## src/rtl/fx_chain_ctrl.sv

```systemverilog
// rtl/fx_chain_ctrl.sv - effect chain sequencer with debounced footswitch and gain controls
module fx_chain_ctrl #(
    parameter int DEBOUNCE_CYCLES = 50000,
    parameter int DB_W            = 16,
    parameter int MAX_GAIN        = 4,
    parameter int TIMEOUT         = 15
) (
    input  logic        clk,
    input  logic        reset,
    input  logic        sample_tick,
    input  logic [11:0] adc_data,
    input  logic        sw_dist,
    input  logic        sw_rev,
    input  logic        btn_gain_up,
    input  logic        btn_gain_dn,
    input  logic        err_clr,
    output logic [11:0] dist_A,
    output logic        dist_valid_in,
    input  logic [11:0] dist_S,
    input  logic        dist_valid_out,
    output logic        dist_toggle_en,
    output logic [11:0] gain_factor,
    output logic [11:0] rev_in,
    output logic        rev_update,
    input  logic [11:0] rev_out,
    input  logic        rev_valid_out,
    output logic        rev_toggle_en,
    output logic [11:0] dac_data,
    output logic        dac_valid,
    output logic        busy,
    output logic        overrun,
    output logic        timeout_err
);
    typedef enum logic [1:0] {IDLE, DIST, REV, OUT} state_t;

    localparam int               WW        = $clog2(TIMEOUT + 1);
    localparam logic [DB_W-1:0]  DB_MAX    = DB_W'(DEBOUNCE_CYCLES);
    localparam logic [WW-1:0]    WAIT_LAST = WW'(TIMEOUT - 1);
    localparam logic [11:0]      GAIN_MAX  = 12'(MAX_GAIN);

    state_t          state;
    logic [WW-1:0]   wait_cnt;
    logic [3:0]      raw, sync1, sync2, sync3, db_lvl, rise, pend;
    logic [DB_W-1:0] db_cnt [4];
    logic            apply, to_evt;

    // Bit order for all control vectors: 0 dist, 1 rev, 2 gain up, 3 gain down.
    assign raw   = {btn_gain_dn, btn_gain_up, sw_rev, sw_dist};
    assign busy  = (state != IDLE);
    assign apply = (state == IDLE) && !sample_tick;

    always_comb begin
        rise = '0;
        for (int i = 0; i < 4; i++)
            rise[i] = (sync2[i] == sync3[i]) && (db_cnt[i] == DB_MAX) && sync3[i] && !db_lvl[i];
    end

    always_comb begin
        to_evt = 1'b0;
        if (wait_cnt == WAIT_LAST)
            to_evt = ((state == DIST) && !dist_valid_out) || ((state == REV) && !rev_valid_out);
    end

    always_ff @(posedge clk or posedge reset) begin
        if (reset) begin
            sync1  <= '0;
            sync2  <= '0;
            sync3  <= '0;
            db_lvl <= '0;
            for (int i = 0; i < 4; i++) db_cnt[i] <= '0;
        end else begin
            sync1 <= raw;
            sync2 <= sync1;
            for (int i = 0; i < 4; i++) begin
                if (sync2[i] != sync3[i]) begin
                    sync3[i]  <= sync2[i];
                    db_cnt[i] <= '0;
                end else if (db_cnt[i] != DB_MAX) begin
                    db_cnt[i] <= db_cnt[i] + 1'b1;
                end else begin
                    db_lvl[i] <= sync3[i];
                end
            end
        end
    end

    // Pending controls are only consumed between samples; an edge landing on the apply cycle is kept.
    always_ff @(posedge clk or posedge reset) begin
        if (reset) begin
            pend           <= '0;
            dist_toggle_en <= 1'b0;
            rev_toggle_en  <= 1'b0;
            gain_factor    <= '0;
        end else begin
            dist_toggle_en <= apply && pend[0];
            if (apply) begin
                pend <= rise;
                if (pend[1])
                    rev_toggle_en <= ~rev_toggle_en;
                if (pend[2] && !pend[3] && gain_factor < GAIN_MAX)
                    gain_factor <= gain_factor + 12'd1;
                else if (pend[3] && !pend[2] && gain_factor != 12'd0)
                    gain_factor <= gain_factor - 12'd1;
            end else begin
                pend <= pend | rise;
            end
        end
    end

    always_ff @(posedge clk or posedge reset) begin
        if (reset) begin
            state         <= IDLE;
            wait_cnt      <= '0;
            dist_A        <= '0;
            dist_valid_in <= 1'b0;
            rev_in        <= '0;
            rev_update    <= 1'b0;
            dac_data      <= '0;
            dac_valid     <= 1'b0;
            overrun       <= 1'b0;
            timeout_err   <= 1'b0;
        end else begin
            dist_valid_in <= 1'b0;
            rev_update    <= 1'b0;
            dac_valid     <= 1'b0;
            overrun       <= (overrun && !err_clr) || (sample_tick && busy);
            timeout_err   <= (timeout_err && !err_clr) || to_evt;
            case (state)
                IDLE: if (sample_tick) begin
                    dist_A        <= adc_data;
                    dist_valid_in <= 1'b1;
                    wait_cnt      <= '0;
                    state         <= DIST;
                end
                DIST: if (dist_valid_out) begin
                    rev_in     <= dist_S;
                    rev_update <= 1'b1;
                    wait_cnt   <= '0;
                    state      <= REV;
                end else if (to_evt) begin
                    state <= IDLE;
                end else begin
                    wait_cnt <= wait_cnt + 1'b1;
                end
                REV: if (rev_valid_out) begin
                    dac_data  <= rev_out;
                    dac_valid <= 1'b1;
                    state     <= OUT;
                end else if (to_evt) begin
                    state <= IDLE;
                end else begin
                    wait_cnt <= wait_cnt + 1'b1;
                end
                OUT:     state <= IDLE;
                default: state <= IDLE;
            endcase
        end
    end
endmodule

```

## config.mk

```make
export PLATFORM = ihp-sg13g2
export DESIGN_NAME = fx_chain_ctrl
export DESIGN_NICKNAME = d
export VERILOG_FILES = /design/src/rtl/fx_chain_ctrl.sv
export SDC_FILE = /design/constraint.sdc
export NUM_CORES = 1
export LEC_CHECK = 0
export ABC_AREA = 1
export ABC_CLOCK_PERIOD_IN_PS = 2900
export BUFFER_PORTS_ARGS = -buffer_cell sg13g2_buf_2
export CORE_MARGIN = 20
export CORE_UTILIZATION = 51
export DETAILED_ROUTE_END_ITERATION = 12
export GPL_TIMING_DRIVEN = 0
export PLACE_DENSITY = 0.88
export SLEW_MARGIN = 10
export SYNTH_ARGS = -nofsm -noshare
export SYNTH_HDL_FRONTEND = slang
export SYNTH_SLANG_ARGS = --single-unit
export TNS_END_PERCENT = 30
```

## constraint.sdc

```tcl
create_clock -name clk -period 2.9 [get_ports clk]
set_clock_uncertainty 0.15 [all_clocks]
set_input_delay 0 -clock clk [delete_from_list [all_inputs] [get_ports clk]]
set_output_delay 0 -clock clk [all_outputs]
set_load 0.005 [all_outputs]
```

Word level (Yosys, flattened, before mapping)
Cells that the tools add are included.
{ "word_totals": {"register_bits": 145, "in_bits": 46, "output_inout_bits": 56, "word_cells": 151} }
{ "classes": {"addsub": 7, "magnitude_cmp": 1, "n_eq_ne": 22, "mux": 28, "n_bitwise": 10, "n_reduce_logical": 55} }
{ "op_table": {"columns": ["cell", "count"], "rows": [
  ["$mux W16", 8],
  ["$add A16 B1 Y16 const B", 4],
  ["$eq A16 B16 Y1 const B", 4],
  ["$ne A16 B16 Y1 const B", 4],
  ["$mux W12", 2],
  ["$logic_and A1 B1 Y1", 23],
  ["$mux W4", 5],
  ["$reduce_and A2 Y1", 9],
  ["$add A12 B1 Y12 const B", 1],
  ["$lt A12 B3 Y1 const B", 1],
  ["$pmux W4 S3", 1],
  ["$reduce_bool A12 Y1", 1],
  ["$reduce_bool A2 Y1", 6],
  ["$sub A12 B1 Y12 const B", 1],
  ["$logic_not A1 Y1", 10],
  ["$not A1 Y1", 9],
  ["$mux W2", 4],
  ["$pmux W2 S4", 1],
  ["$mux W1", 7],
  ["$add A4 B1 Y4 const B", 1],
  ["$eq A1 B1 Y1", 4],
  ["$eq A2 B2 Y1 const B", 2],
  ["$eq A4 B4 Y1 const B", 1],
  ["$ne A1 B1 Y1", 4],
  ["other kinds (7)", 10]
]} }

Logic depth before layout (Yosys ltp)
Gate-level depths: netlist of the first run.
{ "logic_depth": {"depth_word": 7, "depth_mapped": 10, "ltp_nobuf": 10} }

Worst setup path before layout of the first run
Ideal clock, no wire load.
{ "synth_timing": {"kind": "flip-flop to flip-flop", "start": "register gain_factor[6]", "end": "register gain_factor[3]", "setup_time_ps": 125, "arrival_ps": 986, "required_time_ps": 2625, "slack_ps": 1639, "path_stages_with_launch": 9, "n_path_buf": 1, "synth_period_minus_slack_ps": 1261, "path_cell_list": "dfrbpq_1 nor2_1 nand2_1 nor2_2 nand3_1 nand2_2 buf_8 nand3_1 xor2_1"} }
{ "synth_between": {"elab_chain_cells": 4, "elab_cells_between_ends": 7, "classes_between": "1 x order compare; 1 x mux; 5 x reduce/logical"} }
{ "synth_rtl": {"columns": ["item", "line", "rtl"], "rows": [
  ["from (decl)", "22", "output logic [11:0] gain_factor,"],
  ["from (signal assigned)", "101", "gain_factor <= gain_factor + 12'd1;"],
  ["from (signal assigned)", "103", "gain_factor <= gain_factor - 12'd1;"],
  ["$lt A12 B3 Y1 or $reduce_bool A12 Y1 (tied branches)", "100, 102", null],
  ["$logic_and A1 B1 Y1, on equally long branches", "100, 102", null],
  ["$reduce_bool A2 Y1 (no line)", null, null],
  ["$reduce_and A2 Y1 (no line)", null, null]
]} }
Parallel ways exist; a longest one is shown, timed or not.
A chain may end at the register's enable or synchronous reset.

Worst setup path after layout of the first run
{ "layout_timing": {"start": "register state[1]", "end": "register gain_factor[5]"} }
{ "layout_between": {"elab_chain_cells": 3} }
{ "layout_rtl": {"columns": ["item", "line", "rtl"], "rows": [
  ["from (decl)", "41", "state_t state;"],
  ["from (signal assigned)", "112", "state <= IDLE;"],
  ["from (signal assigned)", "133", "state <= DIST;"],
  ["from (signal assigned)", "139", "state <= REV;"],
  ["$logic_not A2 Y1", "50", "assign apply = (state == IDLE) && !sample_tick;"],
  ["$logic_and A1 B1 Y1", "50", null],
  ["$reduce_and A2 Y1 (no line)", null, null]
]} }
No other way between the ends.

==> parameters.txt, run 1 <==
Parameter                              Value

Run status
  Run status    finished with violations
  Failing checks    negative hold slack, max-fanout violations

Synth
  Leading register cell type out of synthesis    sg13g2_dfrbpq_1
  Post-synth net total    approximately 700
  Commonest cells in the synthesized netlist    sg13g2_dfrbpq_1 (145), sg13g2_nor2_1 (93), sg13g2_inv_1 (83)
  Share of the synthesized area in the top cell type    0.611
  Netlist Area Pre-Place    approximately 0.012 mm²
  Synth Register Bits    145
  Portion of the post-synthesis area used by sequential elements    0.611
  Dominant cell type by area after synthesis    sg13g2_dfrbpq_1
  Unique cell type count in the Yosys netlist    28
  Number of instances in the synthesized netlist    approximately 650
  Cell with the most instances after synthesis    sg13g2_dfrbpq_1
  Top cells by area in the synthesized netlist    sg13g2_dfrbpq_1 (61%), sg13g2_mux2_1 (5.9%), sg13g2_nor2_1 (5.8%)
  Mean instance size in the synthesized netlist    17.8 µm²
  Warnings, synthesis    1

Clocking
  Number of buffers created by CTS    slightly below 50
  Worst-path clk slew    about 0.03 ns
  Number of cells upsized or downsized after cts    0
  Clock tree root buffer cell    sg13g2_buf_8
  Post-CTS setup buffer count    0
  Worst-skew pair later-pin latency    roughly 0.37 ns
  Number of clock sinks    around 150
  Largest buffer count on any clock path    3
  Clock tree from TritonCTS    built
  Hold-fix buffers at CTS    63
  H-tree lvl count    5

Global routing
  Initial antenna violation count    1
  Via count of the first global-routing pass    around 5.7k
  Global-route wire length before repair    about 41 mm
  Overall track demand over capacity in global routing    0.0995
  Maximum number of pins on one net before global-route repair    17
  Grt ovf    0

Die
  Die width    191 µm
  Die ar.    ~0.036 mm²
  Initial standard-cell utilization of the core    0.523
  Tap cell count    0
  I/O pins    a little over 100
  Placement Rows    39
  Core Area    ~0.022 mm²
  Height of the chip    approximately 190 µm

Setup path
  Count of cell instances traversed by the critical path    9
  Critical Path Slowest Stage Cell    sg13g2_nand3_1
  Endpoint class of the critical path    flip-flop
  Buf/Inv on CP    3
  Worst setup path category    reg -> reg
  Data arrival time of the worst path    about 2.0 ns
  Number of cell instances on the worst register-to-register path    9
  Worst Setup Start Kind    flip-flop
  Cell-by-cell listing of the critical path    nor2_2 -> nand2_2 -> inv_4 -> nand3_1 -> nand2_2 -> buf_8 -> buf_1 -> nand3_1 -> xor2_1
  Worst path max stage delay    between 0.2 and 0.3 ns
  Data required time at the worst endpoint    2.99 ns
  Worst path top cell family by delay    simple AND/OR/NAND/NOR gates
  Crit Path Max Fanout    8

STA
  Worst slack on hold paths    -0.000391 ns
  Total setup violations reported at the end of the flow    0
  Post-layout min period    roughly 1.9 ns
  Pin slew with the least headroom to its limit    0.335 ns
  Final cycle utilization of the critical path    0.641
  RSZ-0062 raised after global routing    false
  Hold Violations, Final    1
  Upper clock frequency limit    538 MHz
  Max-slew headroom    0.866
  Pins over their fanout limit    1
  Slew Limit Fails    0

Power
  Leak Pwr    between 0.5 and 0.6 µW
  Power per Cell Area    between 400 and 500 mW/mm²
  VDD IR-drop max    5.00 mV
  Final Total Pwr    roughly 7000 µW

Layout
  Layout Area Growth over Synthesis    32.5%
  Antenna Diode Count    0
  Count of filler cells inserted in the layout    850
  Share of final-layout standard cells stronger than drive strength 1    0.187
  Total area of multi-input combinational cells    between 0.003 and 0.004 mm²
  Non-filler instance count after layout    about 900
  Final net count    between 900 and 1k
  Flip-flop and latch area    about 0.0071 mm²

Routing
  Count of routing violations after the opening detailed-route iteration    484
  Remaining design rule violation count    0
  Total wire length    between 20 and 30 mm
  Detail Route Antenna Nets    0
  Vias per Instance    roughly 6.4
  Final routed wire length divided by cell count    roughly 30 µm
  Via total after detailed routing    5854
  Total iterations of the first detailed-routing run    4

Place
  DP Cell Count    786
  IO buf count    a little over 100
  Last weighted congestion value of the routability-driven placer    between 0.5 and 0.6
  Detailed placer's ending HPWL    approximately 15 mm

Hold path
  Hold crit path type    in -> async

Run
  Number of maximum-capacitance constraint violations    0
==> worst register-to-register path, delay by kind of cell (launching register included) <==
kind | cells | stage delay, ns
XOR/XNOR | 1 | 0.13
AND/OR/NAND/NOR | 5 | 0.89
buffers and inverters | 3 | 0.34
flip-flops | 1 | 0.21
==> logic make-up (layout without fill, tap and decap cells) <==
logic type,after synthesis,in the layout,share of synthesized area
AOI/OAI and AO/OA,42,42,0.0337
and+or+nand+nor,316,316,0.230
xor gates and xnor gates,13,13,0.0162
buffers and inverters,97,359,0.0495
muxes,38,38,0.0593
DFF,145,145,0.611
==> cell usage in the layout (no fill, tap or decap), types with 6 or more instances in the layout <==
| cell | instances |
|---|---|
| sg13g2_nand2_1 | 76 |
| sg13g2_nor2b_1 | 16 |
| sg13g2_nand2b_1 | 8 |
| sg13g2_nand3_1 | 21 |
| sg13g2_buf_16 | 16 |
| sg13g2_o21ai_1 | 21 |
| sg13g2_nor4_1 | 7 |
| sg13g2_xnor2_1 | 8 |
| sg13g2_dlygate4sd3_1 | 63 |
| sg13g2_a21oi_1 | 19 |
| sg13g2_buf_1 | 44 |
| sg13g2_nor3_1 | 56 |
| sg13g2_buf_2 | 102 |
| sg13g2_buf_8 | 34 |
| sg13g2_nor2_2 | 6 |
| sg13g2_dfrbpq_1 | 145 |
| sg13g2_nand4_1 | 15 |
| sg13g2_nor2_1 | 93 |
| sg13g2_mux2_1 | 38 |
| sg13g2_inv_1 | 98 |
==> through the flow <==
stage,setup TNS (ns),setup slack [ns],util,instance area [µm²]
after CTS,0,1.17,0.693,15400
after global routing,0,0.956,0.693,15400
final,0,1.04,0.693,15400
after floorplan,0,0.0695,-,11600
after detailed placement,0,1.23,0.575,12800
after global placement,-109.75,-0.793,0.564,12500
==> path summary, 6_finish.rpt <==
path / startpoint / to / slack [ns]
min in group clk: adc_data[1] / dist_A[1] / 0.04
setup / recovery: state[1] / gain_factor[5] / 1.04
max in group asynchronous: reset / db_cnt[46] / 2.02
hold reg to reg: sync1[0] / sync2[0] / 0.04
setup reg to reg: state[1] / gain_factor[5] / 1.04
hold / removal: reset / db_cnt[49] / -0.0004
==> flip-flops by register name (all words and copies together) (netlist names) <==
name            flops
dac_data           12
dac_valid           1
db_cnt             64
db_lvl              4
dist_A             12
dist_toggle_en      1
dist_valid_in       1
gain_factor        12
overrun             1
pend                4
rev_in             12
rev_toggle_en       1
rev_update          1
state               2
sync1               4
sync2               4
sync3               4
timeout_err         1
wait_cnt            4
==> report_power, final <==
part           switching (µW)  total, µW  internal [µW]
logic                     563       1180            617
registers                 179       3410           3230
clock network             752       2400           1650
total                    1490       6990           5490
==> cell type report <==
class / count / area share
inverters: 85 / 0.0305
repair buffers: 198 / 0.142
clock inverters: 15 / 0.00530
flip-flops and latches: 145 / 0.461
clock buffers: 49 / 0.0977
multi-input cells: 409 / 0.256
plain buffers: 12 / 0.00683
==> layer usage <==
layer   global-route usage  vias to the layer above  routed length (µm)
Metal2               0.271                     2751               13900
Metal4              0.0182                        5                2680
Metal1                   -                     2765                   -
Metal5                   0                        -                  23
Metal3               0.129                      333               10000
(Power assumes the default switching activity.)
==> inputs of run 2 (changes only) <==
- ABC_AREA: 1 -> 0
- ABC_CLOCK_PERIOD_IN_PS: 2900 -> 1800
- CORE_UTILIZATION: 51 -> 57
- PLACE_DENSITY: 0.88 -> 0.92
- clock period: 2.9 -> 1.8 ns (I/O delays scaled with it)
==> run 2 against run 1 <==
Compared with the run above: the run ends with max-fanout violations unresolved; maximum frequency is 3.5% higher; sequential share of layout area is 0.45 points lower; register-to-register slack worse by 1.0 ns; flip-flop and latch count stayed put; critical path depth is 2 lower; non-clock buffer count is 14 higher; worst setup slack worse by 1.0 ns; routed wire length is 21% higher; hold slack better by 0.043 ns; cell area is 0.98% higher; final cell count is 8.3% lower; critical endpoint is now wait_cnt[2]; combinational power is 32% higher.
==> parameters.txt, run 2 <==
Parameter                              Value

Clocking
  Worst-path clk slew    0.03 ns (about the same)
  Number of buffers created by CTS    49 (unchanged)
  H-tree lvl count    5 (unchanged)
  Number of clock sinks    145 (unchanged)
  Clock tree root buffer cell    sg13g2_buf_8
  Clock tree from TritonCTS    built
  Worst-skew pair later-pin latency    0.37 ns (about the same)
  Largest buffer count on any clock path    3 (unchanged)

Global routing
  Maximum number of pins on one net before global-route repair    17 (unchanged)
  Overall track demand over capacity in global routing    0.129 (+0.0293)
  Grt ovf    0 (unchanged)
  Global-route wire length before repair    47.8 mm (+16%)
  Initial antenna violation count    0 (-1)
  Via count of the first global-routing pass    5888 (+4.1%)

STA
  Upper clock frequency limit    557 MHz (+3.5%)
  RSZ-0062 raised after global routing    true
  Total setup violations reported at the end of the flow    0 (unchanged)
  Max-slew headroom    0.788 (-0.0784)
  Worst slack on hold paths    0.0421 ns (+0.0425 ns)
  Hold Violations, Final    0 (-1)
  Pins over their fanout limit    1 (unchanged)
  Slew Limit Fails    0 (unchanged)
  Post-layout min period    1.79 ns (-0.0635 ns)
  Pin slew with the least headroom to its limit    0.531 ns (+0.197 ns)
  Final cycle utilization of the critical path    0.997 (+0.356)

Setup path
  Data arrival time of the worst path    1.87 ns (-0.08 ns)
  Worst r2r dst    wait_cnt[2]
  Crit Path Max Fanout    8 (unchanged)
  Setup slack on the worst flop-to-flop path    0.005 ns (-1.04 ns)
  Data required time at the worst endpoint    1.88 ns (-1.11 ns)
  Worst setup path category    reg -> reg
  Startpoint of the most critical register-to-register path    state[0]
  Worst Setup Start Kind    flip-flop
  Number of cell instances on the worst register-to-register path    7 (-2)
  Endpoint class of the critical path    flip-flop

Hold path
  WHS Path Cells    0
  Hold Startpoint    sync1[0]
  Worst-case hold path end point    sync2[0]
  Hold crit path type    reg -> reg

Routing
  Detail Route Antenna Nets    0 (unchanged)
  Remaining design rule violation count    0 (unchanged)
  Count of routing violations after the opening detailed-route iteration    621 (+28%)
  Total wire length    32.3 mm (+21%)
  Final routed wire length divided by cell count    38.6 µm (+32%)
  Via total after detailed routing    6061 (+3.5%)
  Vias per Instance    7.24 (+13%)
  Total iterations of the first detailed-routing run    5 (+1)

Die
  Tap cell count    0 (unchanged)
  Die width    183 µm (-4.0%)
  I/O pins    102 (unchanged)
  Initial standard-cell utilization of the core    0.586 (+0.0629)
  Height of the chip    183 µm (-4.0%)
  Placement Rows    37 (-5.1%)
  Die ar.    0.0336 mm² (-7.8%)
  Core Area    0.0200 mm² (-10%)

Synth
  Synth Register Bits    145 (unchanged)
  Top cells by area in the synthesized netlist    sg13g2_dfrbpq_1 (61%), sg13g2_mux2_1 (6.5%), sg13g2_nor2_1 (4.9%)
  Warnings, synthesis    1 (unchanged)
  Unique cell type count in the Yosys netlist    32 (+14%)
  Netlist Area Pre-Place    0.0117 mm² (+0.86%)
  Dominant cell type by area after synthesis    sg13g2_dfrbpq_1
  Number of instances in the synthesized netlist    574 (-12%)
  Commonest cells in the synthesized netlist    sg13g2_dfrbpq_1 (145), sg13g2_nor2_1 (79), sg13g2_mux2_1 (42)
  Cell with the most instances after synthesis    sg13g2_dfrbpq_1
  Leading register cell type out of synthesis    sg13g2_dfrbpq_1
  Portion of the post-synthesis area used by sequential elements    0.606 (-0.00520)
  Share of the synthesized area in the top cell type    0.606 (-0.00520)
  Mean instance size in the synthesized netlist    20.4 µm² (+14%)
  Post-synth net total    620 (-11%)

Layout
  Core occupancy in the finished layout    0.777 (+0.0842)
  Most frequent cells in the layout    sg13g2_dfrbpq_1 (145), sg13g2_buf_2 (103), sg13g2_nor2_1 (79)
  Final net count    870 (-8.0%)
  Antenna Diode Count    0 (unchanged)
  Commonest non-fill, non-tap cell in the layout    sg13g2_dfrbpq_1
  Share of final-layout standard cells stronger than drive strength 1    0.202 (+0.0146)
  Biggest register    db_cnt
  Number of flip-flops under the largest register name    64 (unchanged)
  Layout Area Growth over Synthesis    32.7%
  Non-filler instance count after layout    837 (-8.3%)

Place
  IO buf count    101 (unchanged)
  Detailed placer's ending HPWL    15.9 mm (+8.3%)
  Last weighted congestion value of the routability-driven placer    0.582 (+9.3%)
  DP Cell Count    707 (-10%)

Power
  Leak Pwr    0.448 µW (-23%)
  VDD IR-drop max    8.63 mV (+73%)
  Final Total Pwr    10800 µW (+55%)
  Power per Cell Area    697 mW/mm² (+53%)

Run status
  Run status    finished with violations
  Failing checks    max-fanout violations

Run
  Number of maximum-capacitance constraint violations    0 (unchanged)
==> run 2: layout make-up <==
cell class | instances | area [µm²]
Multi-Input combinational cell | 379 | 4250
Sequential cell | 145 | 7100
Timing Repair Buffer | 199 | 2220
Clock inverter | 15 | 81.6
Clock buffer | 49 | 1500
Fill cell | 595 | 4460
Inverter | 25 | 140
Buffer | 25 | 241
==> run 2: how the worst max path moves through the flow <==
stage,from,end,slack (ns),cells past startpoint
after global routing,state[0],gain_factor[5],-0.03,7
after floorplan,reset,dac_data[0],0.18,1
after CTS,state[1],gain_factor[3],0.14,7
after detailed placement,state[0],gain_factor[10],0.18,7
after global placement,reset,db_cnt[4],-0.28,2
final,state[0],wait_cnt[2],0.005,7
==> run 2: layer usage <==
layer	global-route usage	wire (µm)	up-vias
Metal1	-	-	2570
Metal2	0.359	16400	2960
Metal3	0.150	11300	519
Metal4	0.0358	4580	12
Metal5	0	50	-
==> run 2: logic make-up (layout without fill, tap and decap cells) <==
logic type | Yosys count | count (layout) | share of synthesized area
AOI/OAI and AO/OA | 31 | 31 | 0.0263
DFF | 145 | 145 | 0.606
and+or+nand+nor | 234 | 234 | 0.181
muxes | 42 | 42 | 0.0650
xor gates and xnor gates | 72 | 72 | 0.0892
buffers and inverters | 50 | 313 | 0.0324
==> run 2: power by group <==
part	total (µW)	internal, µW	switching, µW
Clock	3940	2660	1280
Sequential	5340	5060	275
Combinational	1560	873	683
Total	10800	8600	2230
==> run 2: metrics by stage <==
step                setup slack, ns  instance area [µm²]  setup TNS (ns)
CTS                           0.143                15500               0
global route                -0.0316                15500         -0.0553
floorplan                     0.180                11700               0
finish                      0.00520                15500               0
global placement             -0.279                12600          -34.68
detailed placement            0.182                12900               0
==> run 2: timing repair <==
| item | 4_1_cts | 5_1_grt |
|---|---|---|
| setup buffers | 0 | 1 |
| endpoints found under the setup margin | 0 | 5 |
| endpoints found under the hold margin | 57 | 0 |
| hold buffers | 65 | 0 |
| resized for setup | 0 | 2 |
==> run 2: critical path: stages, from the launching register on <==
cell and delay [ns]:
sg13g2_dfrbpq_1 0.25, sg13g2_or3_1 0.14, sg13g2_buf_4 0.11, sg13g2_buf_1 0.22, sg13g2_nand2_1 0.27, sg13g2_nor2_1 0.24, sg13g2_nand3_1 0.16, sg13g2_o21ai_1 0.12
